### src/rtl/word_to_byte_if.sv
// Word-in / byte-out bundle for the word_to_byte serializer.
// The slave modport is the serializer; the master modport is its environment.
interface word_to_byte_if;
    logic [31:0] data_in;
    logic        valid_in;
    logic        ready_out;
    logic [7:0]  data_out;
    logic        valid_out;
    logic        k_out;

    modport master (
        output data_in, valid_in,
        input  ready_out, data_out, valid_out, k_out
    );

    modport slave (
        input  data_in, valid_in,
        output ready_out, data_out, valid_out, k_out
    );
endinterface

### src/rtl/word_to_byte.sv
// Serializes 32-bit words into bytes through a 2-entry FIFO; emits COM_SYM
// as a K symbol whenever no data byte is available.
module word_to_byte #(
    parameter logic [7:0] COM_SYM   = 8'hBC,
    parameter bit         MSB_FIRST = 1'b1
) (
    input  logic            clk_8f,
    input  logic            reset,
    word_to_byte_if.slave   bus
);

    typedef enum logic {IDLE, SEND} state_e;

    state_e      state_q, state_d;
    logic [1:0]  idx_q, idx_d;
    logic [1:0]  count_q, count_d;
    logic        wr_ptr_q, wr_ptr_d;
    logic        rd_ptr_q, rd_ptr_d;
    logic [31:0] mem_q [2];
    logic [31:0] mem_d [2];
    logic [31:0] word_q, word_d;
    logic [7:0]  data_out_q, data_out_d;
    logic        valid_out_q, valid_out_d;
    logic        k_out_q, k_out_d;

    logic        push;
    logic        pop;
    logic [31:0] head;

    // Byte i in transmit order, i = 0 being the first byte on the wire.
    function automatic logic [7:0] pick_byte(input logic [31:0] w, input logic [1:0] i);
        logic [1:0] pos;
        pos = MSB_FIRST ? (2'd3 - i) : i;
        case (pos)
            2'd0:    pick_byte = w[7:0];
            2'd1:    pick_byte = w[15:8];
            2'd2:    pick_byte = w[23:16];
            default: pick_byte = w[31:24];
        endcase
    endfunction

    assign bus.ready_out = (count_q < 2'd2);
    assign bus.data_out  = data_out_q;
    assign bus.valid_out = valid_out_q;
    assign bus.k_out     = k_out_q;

    assign push = bus.valid_in && bus.ready_out;
    assign head = mem_q[rd_ptr_q];

    // Serializer: pop the head word when idle or when the last byte is leaving.
    always_comb begin
        // NOTE: combinational blocks use blocking '=' and assign every output a
        // default first, so no path can leave a signal unassigned and infer a latch.
        state_d     = state_q;
        idx_d       = idx_q;
        word_d      = word_q;
        data_out_d  = COM_SYM;
        valid_out_d = 1'b0;
        k_out_d     = 1'b1;
        pop         = 1'b0;

        unique case (state_q)
            IDLE: begin
                if (count_q != 2'd0) begin
                    pop         = 1'b1;
                    word_d      = head;
                    idx_d       = 2'd0;
                    state_d     = SEND;
                    data_out_d  = pick_byte(head, 2'd0);
                    valid_out_d = 1'b1;
                    k_out_d     = 1'b0;
                end
            end
            SEND: begin
                if (idx_q != 2'd3) begin
                    idx_d       = idx_q + 2'd1;
                    data_out_d  = pick_byte(word_q, idx_q + 2'd1);
                    valid_out_d = 1'b1;
                    k_out_d     = 1'b0;
                end else if (count_q != 2'd0) begin
                    pop         = 1'b1;
                    word_d      = head;
                    idx_d       = 2'd0;
                    data_out_d  = pick_byte(head, 2'd0);
                    valid_out_d = 1'b1;
                    k_out_d     = 1'b0;
                end else begin
                    state_d = IDLE;
                    idx_d   = 2'd0;
                end
            end
            default: begin
                state_d = IDLE;
                idx_d   = 2'd0;
            end
        endcase
    end

    always_comb begin
        mem_d    = mem_q;
        wr_ptr_d = wr_ptr_q;
        rd_ptr_d = rd_ptr_q;
        count_d  = count_q;
        if (push) begin
            mem_d[wr_ptr_q] = bus.data_in;
            wr_ptr_d        = ~wr_ptr_q;
        end
        if (pop) begin
            rd_ptr_d = ~rd_ptr_q;
        end
        unique case ({push, pop})
            2'b10:   count_d = count_q + 2'd1;
            2'b01:   count_d = count_q - 2'd1;
            default: count_d = count_q;
        endcase
    end

    // NOTE: sequential blocks use non-blocking '<=' so every flop samples the
    // pre-edge values, independent of statement order.
    always_ff @(posedge clk_8f or posedge reset) begin
        if (reset) begin
            state_q     <= IDLE;
            idx_q       <= 2'd0;
            count_q     <= 2'd0;
            wr_ptr_q    <= 1'b0;
            rd_ptr_q    <= 1'b0;
            word_q      <= '0;
            data_out_q  <= COM_SYM;
            valid_out_q <= 1'b0;
            k_out_q     <= 1'b1;
        end else begin
            state_q     <= state_d;
            idx_q       <= idx_d;
            count_q     <= count_d;
            wr_ptr_q    <= wr_ptr_d;
            rd_ptr_q    <= rd_ptr_d;
            word_q      <= word_d;
            data_out_q  <= data_out_d;
            valid_out_q <= valid_out_d;
            k_out_q     <= k_out_d;
        end
    end

    // NOTE: the storage array has no reset; count_q gates every read, so stale
    // contents are never observed and the array can map to plain registers.
    always_ff @(posedge clk_8f) begin
        mem_q <= mem_d;
    end

endmodule

### src/flat_wrapper.sv
// flat-port wrapper written by rule: the top's interface ports become plain ports
module word_to_byte_flat 
#(
    parameter logic [7:0] COM_SYM   = 8'hBC,
    parameter bit         MSB_FIRST = 1'b1
)
  (clk_8f, reset, bus_data_in, bus_valid_in, bus_ready_out, bus_data_out, bus_valid_out, bus_k_out);
  word_to_byte_if bus_i ();
  input  logic clk_8f;
  input  logic reset;
  input wire logic [$bits(bus_i.data_in)-1:0] bus_data_in;
  input wire logic [$bits(bus_i.valid_in)-1:0] bus_valid_in;
  output wire logic [$bits(bus_i.ready_out)-1:0] bus_ready_out;
  output wire logic [$bits(bus_i.data_out)-1:0] bus_data_out;
  output wire logic [$bits(bus_i.valid_out)-1:0] bus_valid_out;
  output wire logic [$bits(bus_i.k_out)-1:0] bus_k_out;
  assign bus_i.data_in = bus_data_in;
  assign bus_i.valid_in = bus_valid_in;
  assign bus_ready_out = bus_i.ready_out;
  assign bus_data_out = bus_i.data_out;
  assign bus_valid_out = bus_i.valid_out;
  assign bus_k_out = bus_i.k_out;
  word_to_byte #(.COM_SYM(COM_SYM), .MSB_FIRST(MSB_FIRST)) u_core (.clk_8f(clk_8f), .reset(reset), .bus(bus_i));
endmodule
### config.mk
export PLATFORM = ihp-sg13g2
export DESIGN_NAME = word_to_byte_flat
export DESIGN_NICKNAME = d
export VERILOG_FILES = /design/src/rtl/word_to_byte_if.sv /design/src/rtl/word_to_byte.sv /design/src/flat_wrapper.sv
export SDC_FILE = /design/constraint.sdc
export NUM_CORES = 1
export LEC_CHECK = 0
export ABC_AREA = 1
export BUFFER_PORTS_ARGS = -buffer_cell sg13g2_buf_2
export CAP_MARGIN = 20
export CORE_ASPECT_RATIO = 1.1
export CORE_MARGIN = 20
export CORE_UTILIZATION = 59
export CTS_BUF_LIST = sg13g2_buf_4 sg13g2_buf_8
export CTS_CLUSTER_SIZE = 8
export DETAILED_ROUTE_END_ITERATION = 10
export GPL_ROUTABILITY_DRIVEN = 1
export PLACE_DENSITY = 0.81
export SETUP_SLACK_MARGIN = 0.5
export SYNTH_ARGS = -nofsm -noshare
export SYNTH_HDL_FRONTEND = slang
export SYNTH_SLANG_ARGS = --single-unit
export TNS_END_PERCENT = 10
### constraint.sdc
create_clock -name clk_8f -period 1.35 [get_ports clk_8f]
set_input_delay 0.27 -clock clk_8f [delete_from_list [all_inputs] [get_ports clk_8f]]
set_output_delay 0.27 -clock clk_8f [all_outputs]
set_load 0.05 [all_outputs]
==> flow_summary.toml, run 1 <==
[worst_setup_path]
startpoint = "u_core.count_q[1]$_DFFE_PP0P_"
path_max_fanout = 4
crit_end = "bus_ready_out"
reg2reg_depth = 7
rr_endpoint = "u_core.bus.data_out[7]$_DFF_PP1_"
crit_chain = "inv_2, buf_8"
slowest_stage = "dfrbpq_2"
crit_buf_inv = 2
critPathTopFamily = "flip-flops"
rr_startpoint = "u_core.rd_ptr_q$_DFFE_PP0P_"
critical_path_depth = 2
cp-end-kind = "output port"
path_class = "reg2out"
crit_required_ps = 1080
cp.arrival_ps = 680
slowest_delay_ps = 210
cp-start-kind = "flop"
rrSetupSlack_ps = 420

[job]
max_cap_violations = 0

[grt]
grt_max_degree = 17
grt_overflow_total = 0
antenna_found_initial = 0
grt_usage = 0.0724
grt_pass1_vias = 3615
grt_pass1_wl_um = 21000

[route]
wirelength_um = 13600
drt_pre_antenna_iters = 4
drt_iter0_markers = 235
wl_per_cell_um = 20.3
drtAntennaViolNets = 0
dr_wl_metal3_um = 5490
vias = 3626
wl_metal2_um = 7660
avgViaCountPerCell = 5.44
drc = 0
dr_wl_metal4_um = 412

[floorplan]
coreArea_sq_um = 13800
start_util = 0.615
die_w_um = 154
taps = 0
io_pins = 46
row_count = 32
die_h_um = 166
die_area_sq_um = 25500

[yosys]
syn_avg_cell_area_sq_um = 16.9
ys_warn_count = 1
syn-cell-area_sq_um = 8460
synth_cell_types = 18
ys_seq_area_frac = 0.602
synth_cells = 502
ys_ff_latch = 104

[sta]
finalHoldViolCount = 0
fmax_ghz = 1.05
fin_skew_ps = 4.27
min_period_over_period = 0.705
max_slew_margin = 0.919
tightest_slew_ps = 202
grt_setup_unrepaired = "true"
fin_tns_setup_ps = 0
finalMaxSlewViolations = 0
drv_fanout = 1
final.min_clock_period_ps = 951
final-setup-viol-count = 0

[clock_tree]
clk_pin_slew_ps = 40
htreeDepth = 4
numCtsBuffers = 17
postCtsHoldBufs = 0
tritoncts = "built"
cts_max_path_buffers = 2
clk-insertion-delay-late_ps = 340
root_buffer = "buf_4"
clock-sinks = 104

[power]
p_total_w = 0.0119
ir_drop_v = 0.0215
power.density_nw_per_um2 = 1170
leakagePower_nw = 288

[finish]
layout-drive-gt1-share = 0.159
seq_area_sq_um = 5100
area_delta_synth_final_pct = 20.4
num_antenna_cells = 0
n_fill_cell = 622
fin_nets = 696
multi_input_area_sq_um = 2730

[run_status]
violations = "max-fanout violations"
status = "complete, but fails checks"

[placed_design]
portBuffers = 45
place.gp.congestion = 0.489
dpl.hpwl_um = 10200

[hold_path]
hold_path_class = "in2reg"
==> stage by stage <==
stage	setup WS [ps]	utilization	cell area (sq um)	std cells	hold WS, ps
after detailed placement	205	0.680	9360	631	282
after global placement	280	0.680	9360	631	277
after global routing	330	0.740	10200	667	97.6
after floorplan	430	-	8920	565	265
final	399	0.740	10200	667	115
after CTS	384	0.720	9910	663	103
==> cells in the mapped netlist (all sizes together) <==
library cell  instances  area share
nand2               134        0.12
o21ai               118        0.13
dfrbpq              104        0.60
inv                  46       0.030
nand2b               33       0.036
buf                  29       0.046
nand3                24       0.026
a21oi                 6      0.0064
xnor2                 4      0.0069
nor2                  2      0.0026
nor2b                 1      0.0015
tiehi                 1     0.00086
==> worst min-delay path by stage <==
stage,from,endpoint,cells past startpoint
2_1_floorplan,u_core.mem_q[32]$_DFFE_PP_,u_core.mem_q[32]$_DFFE_PP_,2
4_1_cts,bus_data_in[4],u_core.mem_q[36]$_DFFE_PP_,3
6_report,bus_data_in[24],u_core.mem_q[56]$_DFFE_PP_,3
3_5_place_dp,u_core.mem_q[35]$_DFFE_PP_,u_core.mem_q[35]$_DFFE_PP_,2
3_3_place_gp,u_core.mem_q[55]$_DFFE_PP_,u_core.mem_q[55]$_DFFE_PP_,2
5_1_grt,bus_data_in[9],u_core.mem_q[9]$_DFFE_PP_,3
==> cells in the final DEF, fill, tap and decap left out, types with 2 or more instances in the layout <==
cell type and n:
nand2_1 130, nand2b_1 32, tiehi 64, nand2_2 4, o21ai_1 118, dfrbpq_2 5, dfrbpq_1 99, a21oi_1 6
buf_4 8, buf_8 24, buf_2 54, buf_16 4, inv_1 51, xnor2_1 4, inv_2 3, nand3_1 24
buf_1 33, nor2_2 2
==> worst min-delay path, stage by stage <==
cell,delay [ps]
buf_2,60
inv_1,40
o21ai_1,60
==> cells by family (layout without fill, tap and decap cells) <==
kind of cell / count (synthesis) / in the layout / synth area share
buffers and inverters: 75 / 177 / 0.0755
and+or+nand+nor: 194 / 194 / 0.182
xor gates and xnor gates: 4 / 4 / 0.00686
other: 1 / 64 / 0.000858
AOI/OAI and AO/OA: 124 / 124 / 0.133
DFF: 104 / 104 / 0.602
==> what timing repair did <==
action                     4_1_cts  5_1_grt
gates resized for setup         21       36
pin swaps                        2        5
cloned                           0        0
setup buffers                    7        4
setup endpoints to repair      103      106
==> where the power goes <==
part | internal, W | switching (W) | total (W)
logic | 0.00155 | 0.00203 | 0.00358
clock network | 0.000913 | 0.000722 | 0.00164
registers | 0.00620 | 0.000515 | 0.00672
total | 0.00867 | 0.00327 | 0.0119
==> state kept, by name, summed over array words and instances, names as in the netlist, 2 cells and up <==
| signal | flops |
|---|---|
| u_core.bus.data_out | 8 |
| u_core.count_q | 2 |
| u_core.idx_q | 2 |
| u_core.mem_q | 64 |
| u_core.word_q | 24 |
==> area by class of cell <==
cell class	count	area share
Sequential cell	104	0.501
Multi-Input combinational cell	322	0.268
Timing Repair Buffer	106	0.118
Tie cell	64	0.0456
Clock buffer	17	0.0385
Inverter	46	0.0251
Clock inverter	8	0.00427
==> layer usage <==
layer,GRT usage,up-vias,share of wire
Metal3,0.109,77,0.40
Metal4,0.00279,0,0.030
Metal5,0,-,0
Metal1,-,1957,-
Metal2,0.189,1592,0.56
(Power assumes the default switching activity.)
==> run 2: changes to the inputs <==
- CORE_UTILIZATION: 59 -> 53
- PLACE_DENSITY: 0.81 -> 0.77
- clock period: 1.35 -> 0.8 ns (I/O delays scaled with it)
==> run 2 against run 1 <==
The run ends with max-fanout violations, negative setup slack unresolved. Cell area up 8.9%. Non-clock buffer count up 24. Power up 85%. Sequential power up 68%. Utilization down 2.1 points. Critical path depth up 1. Wire length up 2.9%. Critical endpoint unchanged. Highest routed layer unchanged.
==> flow_summary.toml, run 2 (synthesis gave the netlist of run 1 again) <==
[run_status]
status = "complete, but fails checks"
violations = "max-fanout violations, negative setup slack"

[worst_setup_path]
path_max_fanout = 4
cp-start-kind = "flop"
cp.arrival_ps = 750
cp-end-kind = "output port"
crit_required_ps = 640
path_class = "reg2out"

[sta]
fin_skew_ps = 7.12
fmax_ghz = 1.10
tightest_slew_ps = 195
finalMaxSlewViolations = 0
drv_fanout = 1
final.min_clock_period_ps = 908
final-setup-viol-count = 99
min_period_over_period = 1.13
grt_setup_unrepaired = "true"
fin_tns_setup_ps = -4540
max_slew_margin = 0.922
finalHoldViolCount = 0
setup_ws_ps = -108
hold_slack_ps = 7.65

[clock_tree]
htreeDepth = 4
clock-sinks = 104
clk-insertion-delay-late_ps = 340
cts_max_path_buffers = 2
clk_pin_slew_ps = 40
numCtsBuffers = 17
tritoncts = "built"
root_buffer = "buf_4"

[power]
leakagePower_nw = 363
seqPwrFrac = 0.512
p_sw_w = 0.00593
p_clk_frac = 0.128
combPwrFrac = 0.360
swShare = 0.268
p_int_w = 0.0162
ir_drop_v = 0.0495
power.density_nw_per_um2 = 1990

[finish]
final_common_cell = "o21ai_1"
area_delta_synth_final_pct = 31.1
multi_input_area_sq_um = 2790
regMostFlops = "u_core.mem_q"
layout-drive-gt1-share = 0.242
num_antenna_cells = 0
n_fill_cell = 689
mostFrequentLayoutCells = "118 x o21ai_1, 113 x nand2_1, 97 x dfrbpq_1"
largest_reg_flops = 64
seq_area_sq_um = 5110
fin_nets = 720

[grt]
grt_pass1_vias = 3668
grt_max_degree = 17
antenna_found_initial = 0
grt_pass1_wl_um = 22300
grt_usage = 0.0705
grt_overflow_total = 0

[floorplan]
row_count = 34
io_pins = 46
start_util = 0.549
die_w_um = 160
die_h_um = 173
taps = 0
coreArea_sq_um = 15400
die_area_sq_um = 27700

[route]
drt_iter0_markers = 182
drc = 0
avgViaCountPerCell = 5.24
dr_wl_metal4_um = 431
wl_per_cell_um = 20.0
dr_wl_metal3_um = 5430
wirelength_um = 14000
vias = 3657
drt_pre_antenna_iters = 4
drtAntennaViolNets = 0
wl_metal2_um = 8090

[placed_design]
portBuffers = 45
dpl.hpwl_um = 10600
place.gp.congestion = 0.486

[job]
max_cap_violations = 0

[hold_path]
hold_path_class = "in2reg"
==> run 2: cell types whose count changed in the layout (fill, tap and decap cells not counted), moves of 4 or more <==
cell,change
nand2_1,-17
nand2_2,+17
inv_2,+6
buf_1,-11
buf_4,+4
buf_8,+29
==> run 2: worst paths after layout <==
path,startpoint,depth (start not counted),endpoint,slack (ps)
worst max-delay path,u_core.count_q[1]$_DFFE_PP0P_,3,bus_ready_out,-110
min in group asynchronous,reset,2,u_core.count_q[1]$_DFFE_PP0P_,70
worst min register to register,u_core.mem_q[47]$_DFFE_PP_,2,u_core.mem_q[47]$_DFFE_PP_,290
max in group asynchronous,reset,4,u_core.word_q[13]$_DFFE_PP0P_,530
worst min-delay path,bus_data_in[18],3,u_core.mem_q[18]$_DFFE_PP_,8
worst max register to register,u_core.count_q[1]$_DFFE_PP0P_,6,u_core.mem_q[7]$_DFFE_PP_,-100
==> run 2: worst max-delay path: stages, from the launching register on <==
cell,delay (ps)
dfrbpq_2,210
buf_2,80
inv_2,30
buf_8,80
==> run 2: per-layer routing <==
metal,part of all wire,vias up,track usage
Metal5,0,-,0
Metal4,0.031,0,0.00490
Metal3,0.39,63,0.101
Metal2,0.58,1573,0.189
Metal1,-,2021,-
==> run 2: final cells by class <==
cell class,count,area share
timing repair buffer,130,0.176
tie,64,0.0419
clock buffer,17,0.0353
multi-input combinational,322,0.251
inverter,46,0.0276
sequential,104,0.460
clock inverter,15,0.00736
==> run 2: timing repair <==
action | in CTS | in global routing
setup buffers | 9 | 0
gates cloned | 0 | 0
pin swaps | 22 | 8
setup endpoints to repair | 123 | 115
endpoints found under the hold margin | 6 | 14
gates resized for setup | 81 | 16
==> run 2: stage by stage <==
| step | worst slack, ps | power (W) | utilization | cells | area (sq um) |
|---|---|---|---|---|---|
| after global placement | -38.1 | 0.0173 | 0.643 | 657 | 9910 |
| after CTS | -113 | 0.0220 | 0.712 | 698 | 11000 |
| after global routing | -171 | 0.0232 | 0.719 | 698 | 11100 |
| after detailed placement | -126 | 0.0175 | 0.643 | 657 | 9910 |
| final | -108 | 0.0221 | 0.719 | 698 | 11100 |
| after floorplan | -13.2 | 0.0156 | - | 565 | 9020 |
==> run 2: power by group through the flow <==
stage	Sequential [W]	Combinational [W]	Clock, W
4_1_cts	0.0113	0.00776	0.00289
2_1_floorplan	0.0112	0.00442	0
3_3_place_gp	0.0113	0.00601	0
5_1_grt	0.0115	0.00870	0.00305
6_report	0.0113	0.00798	0.00283
3_5_place_dp	0.0113	0.00622	0
